File: src/rtl/div_unit.sv
// div_unit: 32-step restoring divider for DIV/DIVU, quotient to LO and remainder to HI.
// Ports: clk/rst (async active-high); start, sign_op, dividend, divisor are the request;
// busy is high while iterating; done pulses for one cycle with final q (quotient) and r (remainder).
module div_unit #(
  parameter int WIDTH = 32
) (
  input  logic             clk,
  input  logic             rst,
  input  logic             start,
  input  logic             sign_op,
  input  logic [WIDTH-1:0] dividend,
  input  logic [WIDTH-1:0] divisor,
  output logic             busy,
  output logic             done,
  output logic [WIDTH-1:0] q,
  output logic [WIDTH-1:0] r
);
  typedef enum logic [1:0] {IDLE, RUN, DONE} state_t;
  localparam int CW = $clog2(WIDTH) + 1;
  state_t           r_state;
  logic [CW-1:0]    r_cnt;
  logic [WIDTH-1:0] r_rem;
  logic [WIDTH-1:0] r_quo;
  logic [WIDTH-1:0] r_dividend;
  logic [WIDTH-1:0] r_divisor;
  logic             r_sign;
  logic [WIDTH-1:0] w_in_mag;
  logic             w_dvd_neg;
  logic             w_dvs_neg;
  logic [WIDTH-1:0] w_dvs_mag;
  logic [WIDTH:0]   w_shift;
  logic [WIDTH:0]   w_diff;
  logic             w_ge;
  logic [WIDTH-1:0] w_rem_n;
  logic [WIDTH-1:0] w_quo_n;
  logic [WIDTH-1:0] w_q_fin;
  logic [WIDTH-1:0] w_r_fin;
  logic             w_last;
  // The quotient register starts out holding the dividend magnitude; its top bit is
  // shifted into the partial remainder each step while quotient bits fill in from the bottom.
  always_comb begin
    w_in_mag  = (sign_op && dividend[WIDTH-1]) ? -dividend : dividend;
    w_dvd_neg = r_sign & r_dividend[WIDTH-1];
    w_dvs_neg = r_sign & r_divisor[WIDTH-1];
    w_dvs_mag = w_dvs_neg ? -r_divisor : r_divisor;
    w_shift   = {r_rem, r_quo[WIDTH-1]};
    w_diff    = w_shift - {1'b0, w_dvs_mag};
    w_ge      = ~w_diff[WIDTH];
    w_rem_n   = w_ge ? w_diff[WIDTH-1:0] : w_shift[WIDTH-1:0];
    w_quo_n   = {r_quo[WIDTH-2:0], w_ge};
    // A zero divisor yields an all-ones quotient regardless of mode; the remainder
    // already equals the dividend because every step subtracts nothing.
    w_q_fin   = (w_dvs_mag == '0) ? '1 : (w_dvd_neg ^ w_dvs_neg) ? -w_quo_n : w_quo_n;
    w_r_fin   = w_dvd_neg ? -w_rem_n : w_rem_n;
    w_last    = r_cnt == CW'(WIDTH - 1);
  end
  always_ff @(posedge clk or posedge rst) begin
    if (rst) begin
      r_state    <= IDLE;
      r_cnt      <= '0;
      r_rem      <= '0;
      r_quo      <= '0;
      r_dividend <= '0;
      r_divisor  <= '0;
      r_sign     <= 1'b0;
      busy       <= 1'b0;
      done       <= 1'b0;
      q          <= '0;
      r          <= '0;
    end else if (r_state != RUN && start) begin
      r_state    <= RUN;
      r_cnt      <= '0;
      r_rem      <= '0;
      r_quo      <= w_in_mag;
      r_dividend <= dividend;
      r_divisor  <= divisor;
      r_sign     <= sign_op;
      busy       <= 1'b1;
      done       <= 1'b0;
    end else if (r_state == RUN) begin
      r_rem <= w_rem_n;
      r_quo <= w_quo_n;
      r_cnt <= r_cnt + 1'b1;
      if (w_last) begin
        r_state <= DONE;
        busy    <= 1'b0;
        done    <= 1'b1;
        q       <= w_q_fin;
        r       <= w_r_fin;
      end
    end else begin
      r_state <= IDLE;
      done    <= 1'b0;
    end
  end
endmodule

File: config.mk
export PLATFORM = ihp-sg13g2
export DESIGN_NAME = div_unit
export DESIGN_NICKNAME = d
export VERILOG_FILES = /design/src/rtl/div_unit.sv
export SDC_FILE = /design/constraint.sdc
export NUM_CORES = 1
export LEC_CHECK = 0
export BUFFER_PORTS_ARGS = -buffer_cell sg13g2_buf_4
export CAP_MARGIN = 25
export CORE_MARGIN = 24
export CORE_UTILIZATION = 60
export DETAILED_ROUTE_END_ITERATION = 10
export PLACE_DENSITY = 0.89
export RECOVER_POWER = 25
export SETUP_SLACK_MARGIN = 0.02
export SYNTH_ARGS = -nofsm -noshare
export SYNTH_HDL_FRONTEND = slang
export SYNTH_SLANG_ARGS = --single-unit
File: constraint.sdc
create_clock -name clk -period 3.7 [get_ports clk]
set_input_delay 0.185 -clock clk [delete_from_list [all_inputs] [get_ports clk]]
set_output_delay 0.185 -clock clk [all_outputs]
set_load 0.01 [all_outputs]
File: ihp-sg13g2_excerpts/config.mk
# Some lines of ihp-sg13g2/config.mk
# A value set with ?= is a default, which the design's own settings replace.
export DONT_USE_CELLS += \
sg13g2_lgcp_1 \
sg13g2_sighold \
sg13g2_slgcp_1 \
sg13g2_dfrbp_2
export MIN_ROUTING_LAYER    ?= Metal2
export MAX_ROUTING_LAYER    ?= Metal5
File: ihp-sg13g2_excerpts/tech.lef
# Some lines of ihp-sg13g2/lef/sg13g2_tech.lef
LAYER Metal1
  TYPE ROUTING ;
  DIRECTION HORIZONTAL ;
  PITCH 0.42 ;
  WIDTH 0.16 ;
END Metal1
LAYER Metal2
  TYPE ROUTING ;
  DIRECTION VERTICAL ;
  PITCH 0.48 ;
  WIDTH 0.20 ;
END Metal2
LAYER Metal3
  TYPE ROUTING ;
  DIRECTION HORIZONTAL ;
  PITCH 0.42 ;
  WIDTH 0.20 ;
END Metal3
LAYER Metal4
  TYPE ROUTING ;
  DIRECTION VERTICAL ;
  PITCH 0.48 ;
  WIDTH 0.20 ;
END Metal4
LAYER Metal5
  TYPE ROUTING ;
  DIRECTION HORIZONTAL ;
  PITCH 0.42 ;
  WIDTH 0.20 ;
END Metal5
# Some lines of ihp-sg13g2/lef/sg13g2_stdcell.lef
SITE CoreSite
  CLASS CORE ;
  SIZE 0.48 BY 3.78 ;
END CoreSite
File: ihp-sg13g2_excerpts/setRC.tcl
# Some lines of ihp-sg13g2/setRC.tcl
# Resistance in kohm and capacitance in pF, per um of wire. Final timing uses extracted values instead.
set_layer_rc -layer Metal2 -resistance 2.53519E-03 -capacitance 1.69121E-04
set_layer_rc -layer Metal3 -resistance 1.54329E-03 -capacitance 1.82832E-04
set_layer_rc -layer Metal4 -resistance 6.31424E-04 -capacitance 1.66454E-04
set_layer_rc -layer Metal5 -resistance 6.84051E-04 -capacitance 8.57431E-05
set_wire_rc -signal -resistance 2.07259E-03 -capacitance 1.73072E-04
set_wire_rc -clock -resistance 2.48603E-03 -capacitance 1.44812E-04
File: ihp-sg13g2_excerpts/cells.lib
/* Excerpt of the cell library that the flow read, with its values unchanged. Cells: for some kinds
   of gate, the type with the most instances after synthesis. It also covers part of the worst setup
   path after synthesis. Delay tables are given for some arcs of that path. The other tables are
   samples, cut to their first index points. Other cells, attributes and tables are omitted. */
/* ihp-sg13g2/lib/sg13g2_stdcell_typ_1p20V_25C.lib */
library (sg13g2_stdcell_typ_1p20V_25C) {
  delay_model : table_lookup;
  capacitive_load_unit (1,pf);
  leakage_power_unit : "1pW";
  time_unit : "1ns";
  voltage_unit : "1V";
  nom_temperature : 25;
  nom_voltage : 1.2;
  operating_conditions (sg13g2_stdcell_typ_1p20V_25C) {
    process : 1;
    temperature : 25;
    voltage : 1.2;
  }
  lu_table_template (TIMING_DELAY_7x7ds1) {
    variable_1 : input_net_transition;
    variable_2 : total_output_net_capacitance;
  }
  power_lut_template (passive_POWER_7x1ds1) {
    variable_1 : input_transition_time;
  }
  cell (sg13g2_buf_1) {
    area : 7.2576;
    cell_leakage_power : 110.317;
    pin (X) {
      direction : "output";
      function : "A";
      max_capacitance : 0.3;
    }
    pin (A) {
      direction : "input";
      capacitance : 0.00226339;
      rise_capacitance : 0.00229273;
      fall_capacitance : 0.00223405;
    }
  }
  cell (sg13g2_buf_2) {
    area : 9.072;
    pin (X) {
      direction : "output";
      function : "A";
      max_capacitance : 0.6;
      timing () {
        related_pin : "A";
        timing_sense : positive_unate;
        timing_type : combinational;
        cell_fall (TIMING_DELAY_7x7ds1) {
          index_1 ("0.0186, 0.0966, 0.174, 0.3294, 0.6408, 1.263, 2.5074");
          index_2 ("0.001, 0.0468, 0.078, 0.1296, 0.216, 0.36, 0.6");
          values ( \
            "0.0610477, 0.122568, 0.157706, 0.215185, 0.311077, 0.470558, 0.736255", \
            "0.0973287, 0.160149, 0.195372, 0.252816, 0.348678, 0.508213, 0.773823", \
            "0.121182, 0.185907, 0.221283, 0.278717, 0.374545, 0.533945, 0.799671", \
            "0.154834, 0.224317, 0.259635, 0.317004, 0.4127, 0.572011, 0.837483", \
            "0.200369, 0.278554, 0.314848, 0.371552, 0.466412, 0.625818, 0.890958", \
            "0.25536, 0.348347, 0.386094, 0.442896, 0.537948, 0.696205, 0.961124", \
            "0.323575, 0.436744, 0.478766, 0.539276, 0.635419, 0.794093, 1.05872" \
          );
        }
      }
    }
    pin (A) {
      direction : "input";
      capacitance : 0.00261926;
      rise_capacitance : 0.002663;
      fall_capacitance : 0.00257552;
    }
  }
  cell (sg13g2_dfrbpq_1) {
    area : 48.9888;
    cell_leakage_power : 510.516;
    pin (Q) {
      direction : "output";
      function : "IQ";
      max_capacitance : 0.3;
    }
    pin (CLK) {
      direction : "input";
      capacitance : 0.00276968;
      rise_capacitance : 0.00296935;
      fall_capacitance : 0.00253673;
      internal_power () {
        rise_power (passive_POWER_7x1ds1) {
          index_1 ("0.0186, 0.0966");
          values ( \
            "0.0110468, 0.0106605" \
          );
        }
      }
    }
    pin (D) {
      direction : "input";
      capacitance : 0.00141962;
      rise_capacitance : 0.00140953;
      fall_capacitance : 0.00142972;
    }
    pin (RESET_B) {
      direction : "input";
      capacitance : 0.00508666;
      rise_capacitance : 0.00509659;
      fall_capacitance : 0.00507838;
    }
    ff (IQ,IQN) {
      clear : "RESET_B'";
      clocked_on : "CLK";
      next_state : "D";
    }
  }
  cell (sg13g2_nand2_1) {
    area : 7.2576;
    cell_leakage_power : 81.2456;
    pin (Y) {
      direction : "output";
      function : "!(A*B)";
      max_capacitance : 0.3;
    }
    pin (A) {
      direction : "input";
      capacitance : 0.00288593;
      rise_capacitance : 0.00292764;
      fall_capacitance : 0.00284422;
    }
    pin (B) {
      direction : "input";
      capacitance : 0.00297812;
      rise_capacitance : 0.00309603;
      fall_capacitance : 0.0028602;
    }
  }
  cell (sg13g2_nor4_1) {
    area : 10.8864;
    pin (Y) {
      direction : "output";
      function : "!(A+B+C+D)";
      max_capacitance : 0.3;
      timing () {
        related_pin : "B";
        timing_sense : negative_unate;
        timing_type : combinational;
        cell_rise (TIMING_DELAY_7x7ds1) {
          index_1 ("0.0186, 0.0966, 0.174, 0.3294, 0.6408, 1.263, 2.5074");
          index_2 ("0.001, 0.0234, 0.039, 0.0648, 0.108, 0.18, 0.3");
          values ( \
            "0.110973, 0.377816, 0.561058, 0.863887, 1.37066, 2.21586, 3.62286", \
            "0.136035, 0.404107, 0.587948, 0.891238, 1.39861, 2.24406, 3.65119", \
            "0.152795, 0.425111, 0.609337, 0.912966, 1.42021, 2.26533, 3.6744", \
            "0.176436, 0.465207, 0.650311, 0.954239, 1.46609, 2.30749, 3.71512", \
            "0.20601, 0.536736, 0.730395, 1.03846, 1.54689, 2.39279, 3.80151", \
            "0.242056, 0.649116, 0.865109, 1.19216, 1.71385, 2.56176, 3.97013", \
            "0.303205, 0.820733, 1.07775, 1.44935, 2.01475, 2.89457, 4.31428" \
          );
        }
      }
    }
    pin (A) {
      direction : "input";
      capacitance : 0.00298675;
      rise_capacitance : 0.0029524;
      fall_capacitance : 0.00302109;
    }
    pin (B) {
      direction : "input";
      capacitance : 0.003003;
      rise_capacitance : 0.00299387;
      fall_capacitance : 0.00301212;
    }
    pin (C) {
      direction : "input";
      capacitance : 0.00297233;
      rise_capacitance : 0.00298617;
      fall_capacitance : 0.00295848;
    }
    pin (D) {
      direction : "input";
      capacitance : 0.00283259;
      rise_capacitance : 0.00292446;
      fall_capacitance : 0.00274073;
    }
  }
  cell (sg13g2_o21ai_1) {
    area : 9.072;
    cell_leakage_power : 126.64;
    pin (Y) {
      direction : "output";
      function : "!((A1+A2)*B1)";
      max_capacitance : 0.3;
    }
    pin (A1) {
      direction : "input";
      capacitance : 0.00337155;
      rise_capacitance : 0.00346418;
      fall_capacitance : 0.00327892;
    }
    pin (A2) {
      direction : "input";
      capacitance : 0.0033406;
      rise_capacitance : 0.00352754;
      fall_capacitance : 0.00315366;
    }
    pin (B1) {
      direction : "input";
      capacitance : 0.00320963;
      rise_capacitance : 0.00329962;
      fall_capacitance : 0.00311964;
    }
  }
}
Use of the excerpt's cells after synthesis
instances and area
  cell type         count  area (um^2)
  o21ai_1           222    2014.0
  nand2_1           189    1371.7
  buf_1             183    1328.1
  dfrbpq_1          171    8377.1
  buf_2             30     272.2
  nor4_1            21     228.6
  other types (28)  1099   12070.9
  all cells         1915   25662.5

Worst setup path after synthesis, arc by arc
Ideal clock, no wire load.

start of the path
  path type = register to register
  launch clock arrival = 0.0000 ns

arcs
  cell type         timing arc  edges       slew at the input (ns)  fanout  load capacitance (pF)  arc delay (ns)  output arrival (ns)
  dfrbpq_1          CLK->Q      rise->fall  0.0000                  1       0.0084                 0.1635          0.1635
  buf_8             A->X        fall->fall  0.0358                  10      0.0373                 0.0840          0.2475
  nor4_2            A->Y        fall->rise  0.0300                  1       0.0039                 0.1321          0.3796
  buf_4             A->X        rise->rise  0.0973                  8       0.0236                 0.1315          0.5111
  nand3_1           B->Y        rise->fall  0.0433                  1       0.0036                 0.0772          0.5884
  buf_4             A->X        fall->fall  0.0737                  8       0.0240                 0.1050          0.6934
  a221oi_1          A2->Y       fall->rise  0.0348                  1       0.0029                 0.1422          0.8355
  a221oi_1          C1->Y       rise->fall  0.1082                  1       0.0026                 0.0576          0.8932
  buf_2             A->X        fall->fall  0.0718                  4       0.0114                 0.0999          0.9931
  a221oi_1          A1->Y       fall->rise  0.0324                  2       0.0065                 0.1612          1.1543
  o21ai_1           A2->Y       rise->fall  0.1514                  1       0.0022                 0.0780          1.2324
  buf_1             A->X        fall->fall  0.0411                  4       0.0117                 0.0887          1.3210
  [... 3 more ...]  --          --          --                      --      --                     --              --
  buf_4             A->X        fall->fall  0.0750                  10      0.0317                 0.1110          1.6709
  a21o_1            A1->X       fall->fall  0.0403                  1       0.0036                 0.1076          1.7785
  buf_4             A->X        fall->fall  0.0293                  10      0.0357                 0.0917          1.8702
  nor4_1            B->Y        fall->rise  0.0419                  2       0.0103                 0.2297          2.0999
  xor2_1            B->X        rise->fall  0.2324                  2       0.0090                 0.1460          2.2459
  nor4_2            B->Y        fall->rise  0.1071                  3       0.0088                 0.1811          2.4270
  nand4_1           C->Y        rise->fall  0.1392                  1       0.0036                 0.1359          2.5630
  buf_4             A->X        fall->fall  0.0938                  4       0.0173                 0.1099          2.6729
  nor4_2            C->Y        fall->rise  0.0306                  6       0.0184                 0.1996          2.8725
  nand3_1           C->Y        rise->fall  0.2223                  2       0.0052                 0.1365          3.0089
  or3_1             C->X        fall->fall  0.0839                  1       0.0029                 0.1430          3.1520
  nand3_1           B->Y        fall->rise  0.0345                  1       0.0014                 0.0364          3.1884

at the end point
  arrival time = 3.1884 ns
  required time = 3.5799 ns
  slack = 0.3916 ns

==> flow_summary.yaml <==
worst_hold_path:
  holdPathEnd: "r_dividend[31]"
  hp-start: "dividend[31]"
  hp-class: "input port to flip-flop"
  holdPathStages: 2
clocking:
  insertion_delay_ps: 380
  numCtsBuffers: 49
  htree_levels: 5
  clockBufferDepth: 3
  cts.reportedPaths.clkPinSlew_ps: 30
  cts_tree: "built"
  root_buffer: "buf_8"
  clock-sinks: 171
timing:
  timing.fmax_mhz: 272.0
  finalSetupViolCount: 0
  tightest_slew_ps: 407.4
  slew-limit-headroom: 0.8375
  hold_violations: 0
  rsz0062_at_grt: "yes"
  drv_fanout: 1
  finalSetupTns_ps: 0
  drv_slew: 0
  period_minus_slack_ps: 3677
  period_share: 0.9937
  skew_ps: 10.08
  fin_ws_ps: 23.45
synthesis:
  synth_area_um2: 25660
  ys_top_cells_by_count: "o21ai_1, nand2_1, buf_1"
  synth_most_common_cell: "o21ai_1"
  yosys.area.top_type_share: 0.3264
  postSynthCellCount: 1915
  yosysWarnings: 1
  synthTopCellsByArea: "dfrbpq_1, o21ai_1, xnor2_1"
  synth_top_cell_by_area: "dfrbpq_1"
  synth-seq-cells: 171
  ys.flop_type: "dfrbpq_1"
  synth_cell_types: 34
  synth_nets: 1983
  yosysSeqAreaShare: 0.3264
  avgSynthCellArea_um2: 13.40
routing:
  vias: 15670
  wl_per_cell_um: 28.98
  ant_nets: 0
  drt-total-wl_um: 64340
  wl_metal4_um: 7971
  route.metal3.wl_um: 25040
  drc: 0
  drt_first_pass_iters: 7
  metal2_length_um: 31030
  first_iter_violations: 1430
  avgViaCountPerCell: 7.058
floorplanning:
  die_area_um2: 64930
  io_pins: 134
  initial_core_util: 0.6092
  taps: 0
  die_h_um: 254.8
  core_um2: 42130
  die-width_um: 254.8
  row_count: 54
global_routing:
  grt_pass1_wl_um: 97440
  grt_pass1_vias: 14190
  grt_overflow: 0
  grt_max_degree: 17
  grtUsageTotal: 0.1246
  antenna_found_initial: 0
setup_path:
  r2r_end: "r[30]"
  worstPathMaxFanout: 8
  cpPeakStageDelay_ps: 300
  crit_required_ps: 3950
  rr_startpoint: "r_divisor[5]"
  rr_worst_depth: 23
  cp_num_buf_inv: 6
  reg2reg_slack_ps: 20
  critPathSlowestCell: "a221oi_1"
  startpoint_type: "flip-flop"
  endpoint_kind: "flip-flop"
  path_cells: "nor4_2 > buf_2 > nand3_1 > a221oi_1 > a221oi_1 > a221oi_1 > o21ai_1 > a22oi_1 > a221oi_1 > buf_2 > buf_8 > o21ai_1 > buf_2 > nand4_1 > xnor2_1 > and2_2 > nand4_1 > buf_2 > nor4_2 > buf_4 > nand3_1 > or3_1 > nand3_1"
  criticalPathCategory: "flip-flop to flip-flop"
  worstPathArrival_ps: 3920
  path_delay_family: "simple AND/OR/NAND/NOR gates"
placement:
  hpwlAfterDp_um: 46930
  dpl_worst_slack_ps: -137.0
  port_buffers: 133
  gp_congestion: 0.5459
final_layout:
  nFillCells: 1806
  drive_gt1_frac: 0.1167
  fin_nets: 2279
  syn_to_final_growth_pct: 17.57
  n_antenna_cell: 0
run_status:
  status: "finished, violations left"
  violations: "fanout limit"
flow_run:
  maxCapViolCount: 0
## flip-flops by register name, indices dropped and copies added, names as in the netlist
register    count
busy            1
r_sign          1
r_rem          32
q              32
r_dividend      1
done            1
r_cnt           6
r_divisor      32
r              32
r_state         1
r_quo          32
## stage by stage
stage	cells	instance area, µm²	hold slack, ps	utilization
2_1_floorplan	1915	25660	269.0	-
3_5_place_dp	2064	27360	279.3	0.6495
4_1_cts	2168	29610	1.811	0.7027
5_1_grt	2220	30170	1.218	0.7162
6_report	2220	30170	32.62	0.7162
3_3_place_gp	2064	27360	274.5	0.6495
## area by class of cell
cell class                 count  area, µm²  area share
timing repair buffer         496       4973      0.1648
clock buffer                  49       1504     0.04985
inverter                     101      549.8     0.01822
sequential                   171       8386      0.2779
clock inverter                11      59.88    0.001984
multi-input combinational   1392      14700      0.4872
## layout by cell type (no fill, tap or decap), types with 4 or more instances in the layout
cell,Yosys,routed
a21o_1,30,28
a21oi_1,104,102
a221oi_1,32,32
a22oi_1,57,57
and2_1,32,30
and3_1,11,11
and4_1,7,6
buf_1,183,300
buf_16,0,16
buf_2,30,30
buf_4,33,119
buf_8,5,39
dfrbpq_1,171,166
dfrbpq_2,0,5
dlygate4sd2_1,0,8
dlygate4sd3_1,0,33
inv_1,101,112
mux2_1,52,52
nand2_1,189,187
nand2b_1,27,27
nand3_1,44,44
nand3b_1,39,39
nand4_1,36,36
nor2_1,152,150
nor2_2,2,4
nor2b_1,24,21
nor3_1,53,45
nor3_2,5,13
nor4_1,21,16
nor4_2,13,18
o21ai_1,222,222
or2_1,25,24
or3_1,12,12
or4_1,17,17
xnor2_1,137,137
xor2_1,47,47
## worst reg2reg max path, delay by kind of cell, from the launching register on
kind                   cells  stage delay [ps]
XOR/XNOR                   1              160
flip-flops                 1              200
AND/OR/NAND/NOR            9             1240
buffers and inverters      6              820
AO/OA/AOI/OAI              7             1130
## how the worst max path moves through the flow
stage,startpoint,end,slack (ps),cells after the start
4_1_cts,r_divisor[5],r[30],3,23
2_1_floorplan,r_divisor[5],r[30],390,26
3_3_place_gp,r_sign,r[27],90,23
5_1_grt,r_divisor[5],r[30],-180,24
3_5_place_dp,r_divisor[0],r[29],-140,22
6_report,r_divisor[5],r[30],20,23
## cells by family after synthesis
kind of cell | Yosys count | synth area share
buffers and inverters | 352 | 0.1070
and+or+nand+nor | 710 | 0.2528
xor gates and xnor gates | 184 | 0.1041
AOI/OAI and AO/OA | 446 | 0.1729
muxes | 52 | 0.03677
DFF | 171 | 0.3264
## layer usage
layer,vias up,share of wire,global-route usage
Metal5,-,0.0046,0
Metal2,7131,0.48,0.3297
Metal4,45,0.12,0.01522
Metal1,7202,-,-
Metal3,1291,0.39,0.1724
## timing repair
action	CTS	global route
gates resized for setup	7	61
gates cloned	0	0
setup endpoints to repair	37	46
setup buffers	13	50
hold buffers	31	2
pin swaps	5	58
hold endpoints to repair	31	2
Power is left out: the tool's default activity adds up to more than one toggle a clock period on the data nets, which glitch-free logic cannot reach.
